--- src/rtl/sensor_extend.sv ---
// sensor_extend: conditions the raw NS vehicle sensor into a
// one-tick-wide extension request for the traffic controller.
module sensor_extend #(
    parameter int SYNC_STAGES    = 2,
    parameter int DEBOUNCE_TICKS = 3,
    parameter int MAX_EXT        = 2,
    parameter int COOLDOWN_TICKS = 4
) (
    input  logic                         clk,
    input  logic                         reset_n,
    input  logic                         tick,
    input  logic                         car_sensor,
    input  logic                         ns_green,
    output logic                         extension,
    output logic [$clog2(MAX_EXT+1)-1:0] ext_count,
    output logic                         detected
);

    localparam int DW = $clog2(DEBOUNCE_TICKS + 1);
    localparam int CW = $clog2(COOLDOWN_TICKS + 1);
    localparam int EW = $clog2(MAX_EXT + 1);

    localparam logic [DW-1:0] DEB_MAX  = DW'(DEBOUNCE_TICKS);
    localparam logic [CW-1:0] COOL_MAX = CW'(COOLDOWN_TICKS);
    localparam logic [EW-1:0] EXT_MAX  = EW'(MAX_EXT);

    typedef enum logic [1:0] {
        IDLE,
        PEND,
        EXTEND,
        COOL
    } state_t;

    state_t                 state;
    logic [SYNC_STAGES-1:0] sync_q;
    logic                   sensor_s;
    logic [DW-1:0]          deb_cnt;
    logic [DW-1:0]          deb_nxt;
    logic                   detected_q;
    logic                   det_rise;
    logic [CW-1:0]          cool_cnt;

    assign sensor_s = sync_q[SYNC_STAGES-1];
    assign det_rise = detected & ~detected_q;

    // Shift the raw sensor through the synchronizer chain
    always_ff @(posedge clk or negedge reset_n) begin
        if (!reset_n) begin
            sync_q <= '0;
        end else begin
            sync_q <= {sync_q[SYNC_STAGES-2:0], car_sensor};
        end
    end

    // Next debounce count: clear on low, count ticks while high, saturate
    always_comb begin
        deb_nxt = deb_cnt;
        if (!sensor_s) begin
            deb_nxt = '0;
        end else if (tick && (deb_cnt != DEB_MAX)) begin
            deb_nxt = deb_cnt + DW'(1);
        end
    end

    // Debounce counter, registered detection level and its delayed copy
    always_ff @(posedge clk or negedge reset_n) begin
        if (!reset_n) begin
            deb_cnt    <= '0;
            detected   <= 1'b0;
            detected_q <= 1'b0;
        end else begin
            deb_cnt    <= deb_nxt;
            detected   <= (deb_nxt == DEB_MAX);
            detected_q <= detected;
        end
    end

    // Request FSM: green-qualified, capped per phase, spaced by cooldown
    always_ff @(posedge clk or negedge reset_n) begin
        if (!reset_n) begin
            state     <= IDLE;
            ext_count <= '0;
            extension <= 1'b0;
            cool_cnt  <= '0;
        end else if (!ns_green) begin
            state     <= IDLE;
            ext_count <= '0;
            extension <= 1'b0;
            cool_cnt  <= '0;
        end else begin
            unique case (state)
                IDLE: begin
                    if (det_rise) begin
                        state <= PEND;
                    end
                end
                PEND: begin
                    if (tick) begin
                        if (ext_count == EXT_MAX) begin
                            state <= IDLE;
                        end else begin
                            state     <= EXTEND;
                            ext_count <= ext_count + EW'(1);
                            extension <= 1'b1;
                        end
                    end
                end
                EXTEND: begin
                    if (tick) begin
                        state     <= COOL;
                        cool_cnt  <= '0;
                        extension <= 1'b0;
                    end
                end
                COOL: begin
                    if (tick) begin
                        if (cool_cnt != COOL_MAX) begin
                            cool_cnt <= cool_cnt + CW'(1);
                        end
                        if (cool_cnt >= COOL_MAX - CW'(1)) begin
                            state <= IDLE;
                        end
                    end
                end
                default: begin
                    state <= IDLE;
                end
            endcase
        end
    end

endmodule

--- config.mk ---
export PLATFORM = asap7
export DESIGN_NAME = sensor_extend
export DESIGN_NICKNAME = d
export VERILOG_FILES = /design/src/rtl/sensor_extend.sv
export SDC_FILE = /design/constraint.sdc
export NUM_CORES = 1
export LEC_CHECK = 0
export BUFFER_PORTS_ARGS = -buffer_cell BUFx2_ASAP7_75t_R
export CAP_MARGIN = 20
export CORE_MARGIN = 0.75
export CORE_UTILIZATION = 41
export CORNER = TC
export CTS_CLUSTER_DIAMETER = 30
export DETAILED_ROUTE_END_ITERATION = 8
export SLEW_MARGIN = 20
export SYNTH_ARGS = -nofsm -noshare
export SYNTH_HDL_FRONTEND = slang
export SYNTH_SLANG_ARGS = --single-unit
--- constraint.sdc ---
# times in ps, capacitances in fF
create_clock -name clk -period 607 [get_ports clk]
set_clock_uncertainty 20 [all_clocks]
set_input_delay 30.35 -clock clk [delete_from_list [all_inputs] [get_ports clk]]
set_output_delay 30.35 -clock clk [all_outputs]
set_load 2 [all_outputs]
--- asap7_excerpts/config.mk ---
# Excerpt of asap7/config.mk
# The design's config.mk overrides what is set with ?=.
export DONT_USE_CELLS          = *x1p*_ASAP7* *xp*_ASAP7*
export DONT_USE_CELLS          += SDF* ICG*
export IO_PLACER_H             ?= M4
export IO_PLACER_V             ?= M5
export PLACE_DENSITY ?= 0.60
export MIN_ROUTING_LAYER       ?= M2
export MIN_CLK_ROUTING_LAYER   ?= M4
export MAX_ROUTING_LAYER       ?= M7
--- asap7_excerpts/tech.lef ---
# Excerpt of asap7/lef/asap7_tech_1x_201209.lef
LAYER M2
  TYPE ROUTING ;
  DIRECTION HORIZONTAL ;
  WIDTH 0.018 ;
  PITCH 0.045 0.036 ;
END M2
LAYER M3
  TYPE ROUTING ;
  DIRECTION VERTICAL ;
  PITCH 0.036 ;
  WIDTH 0.018 ;
END M3
LAYER M4
  TYPE ROUTING ;
  DIRECTION HORIZONTAL ;
  PITCH 0.048 ;
  WIDTH 0.024 ;
END M4
LAYER M5
  TYPE ROUTING ;
  DIRECTION VERTICAL ;
  PITCH 0.048 ;
  WIDTH 0.024 ;
END M5
LAYER M6
  TYPE ROUTING ;
  DIRECTION HORIZONTAL ;
  PITCH 0.064 ;
  WIDTH 0.032 ;
END M6
LAYER M7
  TYPE ROUTING ;
  DIRECTION VERTICAL ;
  PITCH 0.064 ;
  WIDTH 0.032 ;
  TYPE ROUTING ;
  DIRECTION VERTICAL ;
END M7
# Excerpt of asap7/lef/asap7sc7p5t_28_R_1x_220121a.lef
SITE asap7sc7p5t
  CLASS CORE ;
  SIZE 0.054 BY 0.270 ;
END asap7sc7p5t
--- asap7_excerpts/setRC.tcl ---
# Excerpt of asap7/setRC.tcl
# kohm/um and fF/um, for estimates until the routed wires are extracted.
set_layer_rc -layer M2 -resistance 4.62311E-02 -capacitance 1.84542E-01
set_layer_rc -layer M3 -resistance 3.63251E-02 -capacitance 1.53955E-01
set_layer_rc -layer M4 -resistance 2.03083E-02 -capacitance 1.89434E-01
set_layer_rc -layer M5 -resistance 1.93005E-02 -capacitance 1.71593E-01
set_layer_rc -layer M6 -resistance 1.18619E-02 -capacitance 1.76146E-01
set_layer_rc -layer M7 -resistance 1.25311E-02 -capacitance 1.47030E-01
set_wire_rc -signal -resistance 3.23151E-02 -capacitance 1.73323E-01
set_wire_rc -clock -resistance 5.13971E-02 -capacitance 1.44549E-01
--- asap7_excerpts/cells.lib ---
/* Parts of the Liberty data used for synthesis and timing (excerpt, values as in the source). It
   holds, for a selection of cell families, the type with the most instances after synthesis. It
   also covers part of the worst setup path after layout. Some of that path's arcs have their delay
   table, with only the index points near the path's slews and loads. Of an arc's conditions, only
   those that set its delay on the path are kept. Further tables are examples, with their first few
   index points only. Units and nominal conditions, the same in each file, are given once.
   Everything else is left out. */
/* asap7/lib/NLDM/asap7sc7p5t_AO_RVT_TT_nldm_211120.lib.gz */
library (asap7sc7p5t_AO_RVT_TT_nldm_211120) {
  delay_model : table_lookup;
  capacitive_load_unit (1,ff);
  leakage_power_unit : "1pW";
  time_unit : "1ps";
  voltage_unit : "1V";
  nom_temperature : 25;
  nom_voltage : 0.7;
  operating_conditions (PVT_0P7V_25C) {
    process : 1;
    temperature : 25;
    voltage : 0.7;
  }
  lu_table_template (delay_template_7x7_x1) {
    variable_1 : input_net_transition;
    variable_2 : total_output_net_capacitance;
  }
  cell (AO32x1_ASAP7_75t_R) {
    area : 0.11664;
    pin (Y) {
      direction : output;
      function : "(A1 * A2 * A3) + (B1 * B2)";
      max_capacitance : 46.08;
      timing () {
        related_pin : "B2";
        timing_sense : positive_unate;
        timing_type : combinational;
        when : "(A1 * A2 * !A3 * B1)";
        cell_rise (delay_template_7x7_x1) {
          index_1 ("10, 20");
          index_2 ("0.72, 1.44, 2.88");
          values ( \
            "23.8189, 27.7718, 34.4384", \
            "26.075, 30.023, 36.6939" \
          );
        }
      }
    }
    pin (A1) {
      direction : input;
      capacitance : 0.502399;
    }
    pin (A2) {
      direction : input;
      capacitance : 0.416872;
    }
    pin (A3) {
      direction : input;
      capacitance : 0.465327;
    }
    pin (B1) {
      direction : input;
      capacitance : 0.443051;
    }
    pin (B2) {
      direction : input;
      capacitance : 0.401133;
    }
  }
}
/* asap7/lib/NLDM/asap7sc7p5t_INVBUF_RVT_TT_nldm_220122.lib.gz */
library (asap7sc7p5t_INVBUF_RVT_TT_nldm_211120) {
  lu_table_template (delay_template_7x7_x1) {
    variable_1 : input_net_transition;
    variable_2 : total_output_net_capacitance;
  }
  cell (INVx1_ASAP7_75t_R) {
    area : 0.04374;
    leakage_power () {
      value : 51.1588;
    }
    pin (Y) {
      direction : output;
      function : "!A";
      max_capacitance : 46.08;
    }
    pin (A) {
      direction : input;
      capacitance : 0.619928;
    }
  }
  cell (INVx2_ASAP7_75t_R) {
    area : 0.05832;
    pin (Y) {
      direction : output;
      function : "!A";
      max_capacitance : 92.16;
      timing () {
        related_pin : "A";
        timing_sense : negative_unate;
        timing_type : combinational;
        cell_rise (delay_template_7x7_x1) {
          index_1 ("40, 80");
          index_2 ("1.44, 2.88");
          values ( \
            "14.8689, 20.0835", \
            "20.0249, 27.2426" \
          );
        }
      }
    }
    pin (A) {
      direction : input;
      capacitance : 1.19281;
    }
  }
}
/* asap7/lib/NLDM/asap7sc7p5t_OA_RVT_TT_nldm_211120.lib.gz */
library (asap7sc7p5t_OA_RVT_TT_nldm_211120) {
  cell (OA21x2_ASAP7_75t_R) {
    area : 0.10206;
    leakage_power () {
      value : 177.822;
    }
    pin (Y) {
      direction : output;
      function : "(A1 * B) + (A2 * B)";
      max_capacitance : 92.16;
    }
    pin (A1) {
      direction : input;
      capacitance : 0.554684;
    }
    pin (A2) {
      direction : input;
      capacitance : 0.584891;
    }
    pin (B) {
      direction : input;
      capacitance : 0.572654;
    }
  }
}
/* asap7/lib/NLDM/asap7sc7p5t_SEQ_RVT_TT_nldm_220123.lib */
library (asap7sc7p5t_SEQ_RVT_TT_nldm_220123) {
  lu_table_template (delay_template_7x7) {
    variable_1 : input_net_transition;
    variable_2 : total_output_net_capacitance;
  }
  power_lut_template (passive_power_template_7x1) {
    variable_1 : input_transition_time;
  }
  cell (DFFASRHQNx1_ASAP7_75t_R) {
    area : 0.37908;
    leakage_power () {
      value : 288.555;
    }
    pin (QN) {
      direction : output;
      function : "IQN";
      max_capacitance : 46.08;
      timing () {
        related_pin : "CLK";
        timing_sense : non_unate;
        timing_type : rising_edge;
        cell_fall (delay_template_7x7) {
          index_1 ("20, 40, 80");
          index_2 ("5.76, 11.52, 23.04");
          values ( \
            "85.7377, 107.359, 146.133", \
            "91.4094, 113.046, 151.79", \
            "99.6339, 121.274, 160.028" \
          );
        }
      }
    }
    pin (CLK) {
      direction : input;
      capacitance : 0.462899;
      internal_power () {
        when : "(!D * !RESETN * !SETN * !QN)";
        rise_power (passive_power_template_7x1) {
          index_1 ("5, 10, 20");
          values ( \
            "0.267014, 0.264108, 0.259228" \
          );
        }
      }
    }
    pin (D) {
      direction : input;
      capacitance : 0.561679;
    }
    pin (RESETN) {
      direction : input;
      capacitance : 0.73979;
    }
    pin (SETN) {
      direction : input;
      capacitance : 1.07945;
    }
    ff (IQN,IQNN) {
      clear : "!SETN";
      clocked_on : "CLK";
      next_state : "!D";
      preset : "!RESETN";
    }
  }
}
/* asap7/lib/NLDM/asap7sc7p5t_SIMPLE_RVT_TT_nldm_211120.lib.gz */
library (asap7sc7p5t_SIMPLE_RVT_TT_nldm_211120) {
  lu_table_template (delay_template_7x7_x1) {
    variable_1 : input_net_transition;
    variable_2 : total_output_net_capacitance;
  }
  cell (AND3x1_ASAP7_75t_R) {
    area : 0.08748;
    leakage_power () {
      value : 100.76;
    }
    pin (Y) {
      direction : output;
      function : "(A * B * C)";
      max_capacitance : 46.08;
    }
    pin (A) {
      direction : input;
      capacitance : 0.589755;
    }
    pin (B) {
      direction : input;
      capacitance : 0.553015;
    }
    pin (C) {
      direction : input;
      capacitance : 0.55229;
    }
  }
  cell (AND5x1_ASAP7_75t_R) {
    area : 0.11664;
    pin (Y) {
      direction : output;
      function : "(A * B * C * D * E)";
      max_capacitance : 368.64;
      timing () {
        related_pin : "B";
        timing_sense : positive_unate;
        timing_type : combinational;
        cell_rise (delay_template_7x7_x1) {
          index_1 ("10, 20");
          index_2 ("5.76, 11.52, 23.04");
          values ( \
            "58.3083, 81.8358, 127.496", \
            "60.5569, 84.0896, 129.775" \
          );
        }
      }
    }
    pin (A) {
      direction : input;
      capacitance : 0.515454;
    }
    pin (B) {
      direction : input;
      capacitance : 0.467662;
    }
    pin (C) {
      direction : input;
      capacitance : 0.466734;
    }
    pin (D) {
      direction : input;
      capacitance : 0.468173;
    }
    pin (E) {
      direction : input;
      capacitance : 0.505024;
    }
  }
  cell (NOR2x1_ASAP7_75t_R) {
    area : 0.08748;
    leakage_power () {
      value : 82.0628;
    }
    pin (Y) {
      direction : output;
      function : "(!A * !B)";
      max_capacitance : 46.08;
    }
    pin (A) {
      direction : input;
      capacitance : 1.00136;
    }
    pin (B) {
      direction : input;
      capacitance : 1.01718;
    }
  }
}
# == The excerpt's cells in the synthesized netlist ==
# synth_cell_usage
cell,n,area_um2
DFFASRHQNx1,14,5.307
INVx1,9,0.394
NOR2x1,7,0.612
OA21x2,6,0.612
AND3x1,5,0.437
INVx2,3,0.175
AND5x1,1,0.117
AO32x1,1,0.117
types not in the excerpt (13),21,2.202
all cells,67,9.973

# == Slew, load and delay along the final worst setup path ==
# Loads are pin plus wire capacitance. Wire resistance can move a delay away from a plain table lookup.
# layout_launch
path_kind,register to register
launch_clk_at_ps,42.9
# layout_arcs
cell,pins,edge_in_out,input_wire_delay_ps,input_transition_ps,load_fF,arc_delay_ps,out_arrival_ps
DFFASRHQNx1,CLK to QN,rise to fall,0.0,26.4,6.34,89.5,132.4
INVx2,A to Y,fall to rise,0.6,61.9,2.31,21.4,154.4
AND2x4,A to Y,rise to rise,0.2,25.1,5.16,26.2,180.8
AND5x1,B to Y,rise to rise,0.3,17.3,0.48,38.4,219.4
AO32x1,B2 to Y,rise to rise,0.0,14.7,0.65,24.5,244.0
# layout_path_end
arrival_time_ps,244.0
required_time_ps,613.2
path_slack_ps,369.2

==> results.txt <==
Vias in the first global route - 634
Combinational share of power - 12.8%
Clk slew on worst S/H paths - 26 ps
Total Routed Length - 151 um
YS warnings - 1
Row count - 18
Syn avg cell area - 0.149 um^2
Overall Power - 0.0000434 W
Post-synth cell types - 21
Final GP Congestion - 0.484
Multi-input gate area - 3.82 um^2
Number of antenna diodes - 0
GRT Util Overall - 5.05%
Die ar. - 41.4 um^2
Crit path kind - reg2reg
IO buf count - 8
Final Hold Violating Endpoints - 0
Startpoint types - flip-flop
Register area share after synthesis - 53.2%
P&R area growth vs syn - 28.8%
Core area - 23.9 um^2
Fmax - 4210 MHz
Initial Utilization - 41.8%
Most used DFF post-synth - DFFASRHQNx1
Placed instance count - 122
Reg power frac - 42.2%
Most numerous cell in the Yosys netlist - DFFASRHQNx1
CP arrival - 244 ps
Die Width - 6.43 um
Number of synthesized register bits - 14
CTS tree - built
Dpl ws - 372 ps
Psw - 0.0000129 W
Nets - 103
Worst setup EP type - flip-flop
Tcrit/Tclk final - 39.2%
TritonCTS Buffers - 3
Post-Layout Cell Count - 133
Largest net degree at the start of global routing - 15
Post-cts resize count - 0
Synth top area share - 53.2%
Detailed placer's ending HPWL - 110 um
R2R setup slack - 369 ps
Max-slew headroom - 78.2%
M4 WL - 8 um
Register area - 5.31 um^2
Synth top cells by count - 14 x DFFASRHQNx1, 9 x INVx1, 7 x NOR2x1
# clock sinks - 14
Peak VDD IR - 1190 uV
Antenna-violating nets left - 0
Worst-skew pair later-pin latency - 43 ps
Status - complete, no violations
Via count - 668
Setup TNS - 0 ps
Max-Cap Viols - 0
Top post-synthesis cells by area - DFFASRHQNx1 53%, NOR2x1 6.1%, OA21x2 6.1%
First-pass GRT wire length - 259 um
Pwr Density - 3380 mW/mm^2
IO Pins - 9
Filler cells - 144
Cell count after synthesis - 67
CTS Buffer Depth - 2
Largest area contributor in the netlist - DFFASRHQNx1
Initial DRC Count - 2
Cell Int Power - 0.0000305 W
Worst Path Max Fanout - 7
Crit path time final - 238 ps
Syn Std Cell Area - 9.97 um^2
Final Setup Violations - 0
Post-synthesis async set-or-reset flop share - 100%
Final worst slack - 369 ps
Actual transition at the worst max-transition pin - 69.8 ps
Worst path required time - 613 ps
Setup Buffers After CTS - 0
Sw Share - 29.7%
M3 wire length - 75 um
Slew Viols, Final - 0
Root Buffer - BUFx2
M2 wire length - 63 um
Htree depth - 1
RSZ-0062 raised after global routing - no
Static Leak - 8.77 nW
Hold WC Path Type - in2reg
Per-cell routed wire length - 1.14 um
Gr ovfl total - 0
Die height - 6.43 um
Ratio of cells with drive above 1 in the final layout - 36.1%
TritonRoute pass-1 iters - 2
Drt drc - 0
Vias/cell - 5.02
Clk pwr share - 45.0%
## path summary, 6_finish.rpt
| kind | from | endpoint | cells past startpoint |
|---|---|---|---|
| setup / recovery | state[1]$_DFFE_PN0P_ | cool_cnt[2]$_DFFE_PN0P_ | 4 |
| hold / removal | tick | deb_cnt[0]$_DFF_PN0_ | 3 |
| setup reg to reg | state[1]$_DFFE_PN0P_ | cool_cnt[2]$_DFFE_PN0P_ | 4 |
| hold reg to reg | sync_q[0]$_DFF_PN0_ | sync_q[1]$_DFF_PN0_ | 1 |
| max in group asynchronous | reset_n | cool_cnt[0]$_DFFE_PN0P_ | 4 |
| min in group asynchronous | reset_n | deb_cnt[0]$_DFF_PN0_ | 4 |
## final cells by class
class	count	area share [%]
tap	36	8.17
multi-input combinational	38	29.7
tie	14	4.77
clock buffer	4	3.06
sequential	14	41.3
inverter	12	4.43
timing repair buffer	15	8.51
## per-stage QoR
stage / util (%) / hold slack, ps / area (um^2)
after floorplan: - / -10.8 / 10.5
after global placement: 50.0 / 15.9 / 11.9
after detailed placement: 50.0 / 15.8 / 11.9
after CTS: 53.8 / 7.46 / 12.8
after global routing: 53.8 / 6.67 / 12.8
final: 53.8 / 7.54 / 12.8
## critical path: stages, from the launching register on
cell,delay (ps)
DFFASRHQNx1,90
INVx2,21
AND2x4,26
AND5x1,38
AO32x1,24
## cell families after synthesis
| group | Yosys count | synth area share [%] |
|---|---|---|
| and+or+nand+nor | 24 | 22.8 |
| DFF | 14 | 53.2 |
| buffers and inverters | 14 | 8.04 |
| AOI/OAI and AO/OA | 13 | 13.7 |
| xor gates and xnor gates | 1 | 1.75 |
| other | 1 | 0.439 |
## registers in the layout (all words and copies together), names as in the netlist
| name | cells |
|---|---|
| ext_count | 2 |
| detected | 1 |
| sync_q | 2 |
| cool_cnt | 3 |
| extension | 1 |
| deb_cnt | 2 |
| detected_q | 1 |
| state | 2 |
## routing by layer
layer,track usage [%],share of wire [%]
M7,0,0
M6,0,0
M5,2.33,2.6
M4,1.63,5.3
M3,9.80,50
M2,11.0,42
## placed cells by master, fill, tap and decap left out
master       count
OR3x1            3
AO21x1           2
INVx2            3
NAND2x1          1
AND4x2           2
BUFx8            1
OA211x2          2
TIEHIx1         14
BUFx2           18
OAI21x1          2
AND2x4           1
OA21x2           6
DFFASRHQNx1     14
XNOR2x1          1
AND3x1           5
NOR2x1           7
AO32x1           1
AND5x1           1
OR4x1            2
AND2x2           2
INVx1            9
## power by group through the flow
stage                     sequential [W]  combinational [W]  clock [W]
after floorplan                0.0000187         0.00000372          0
after global placement         0.0000189         0.00000481          0
after detailed placement       0.0000189         0.00000482          0
after CTS                      0.0000183         0.00000557  0.0000199
after global routing           0.0000184         0.00000594  0.0000210
final                          0.0000183         0.00000558  0.0000195
## timing repair
action / CTS / global route
hold buffers: 7 / 0
endpoints found under the hold margin: 21 / 0
endpoints found under the setup margin: 0 / 0
Note: power is estimated with default switching activity, not from simulation.
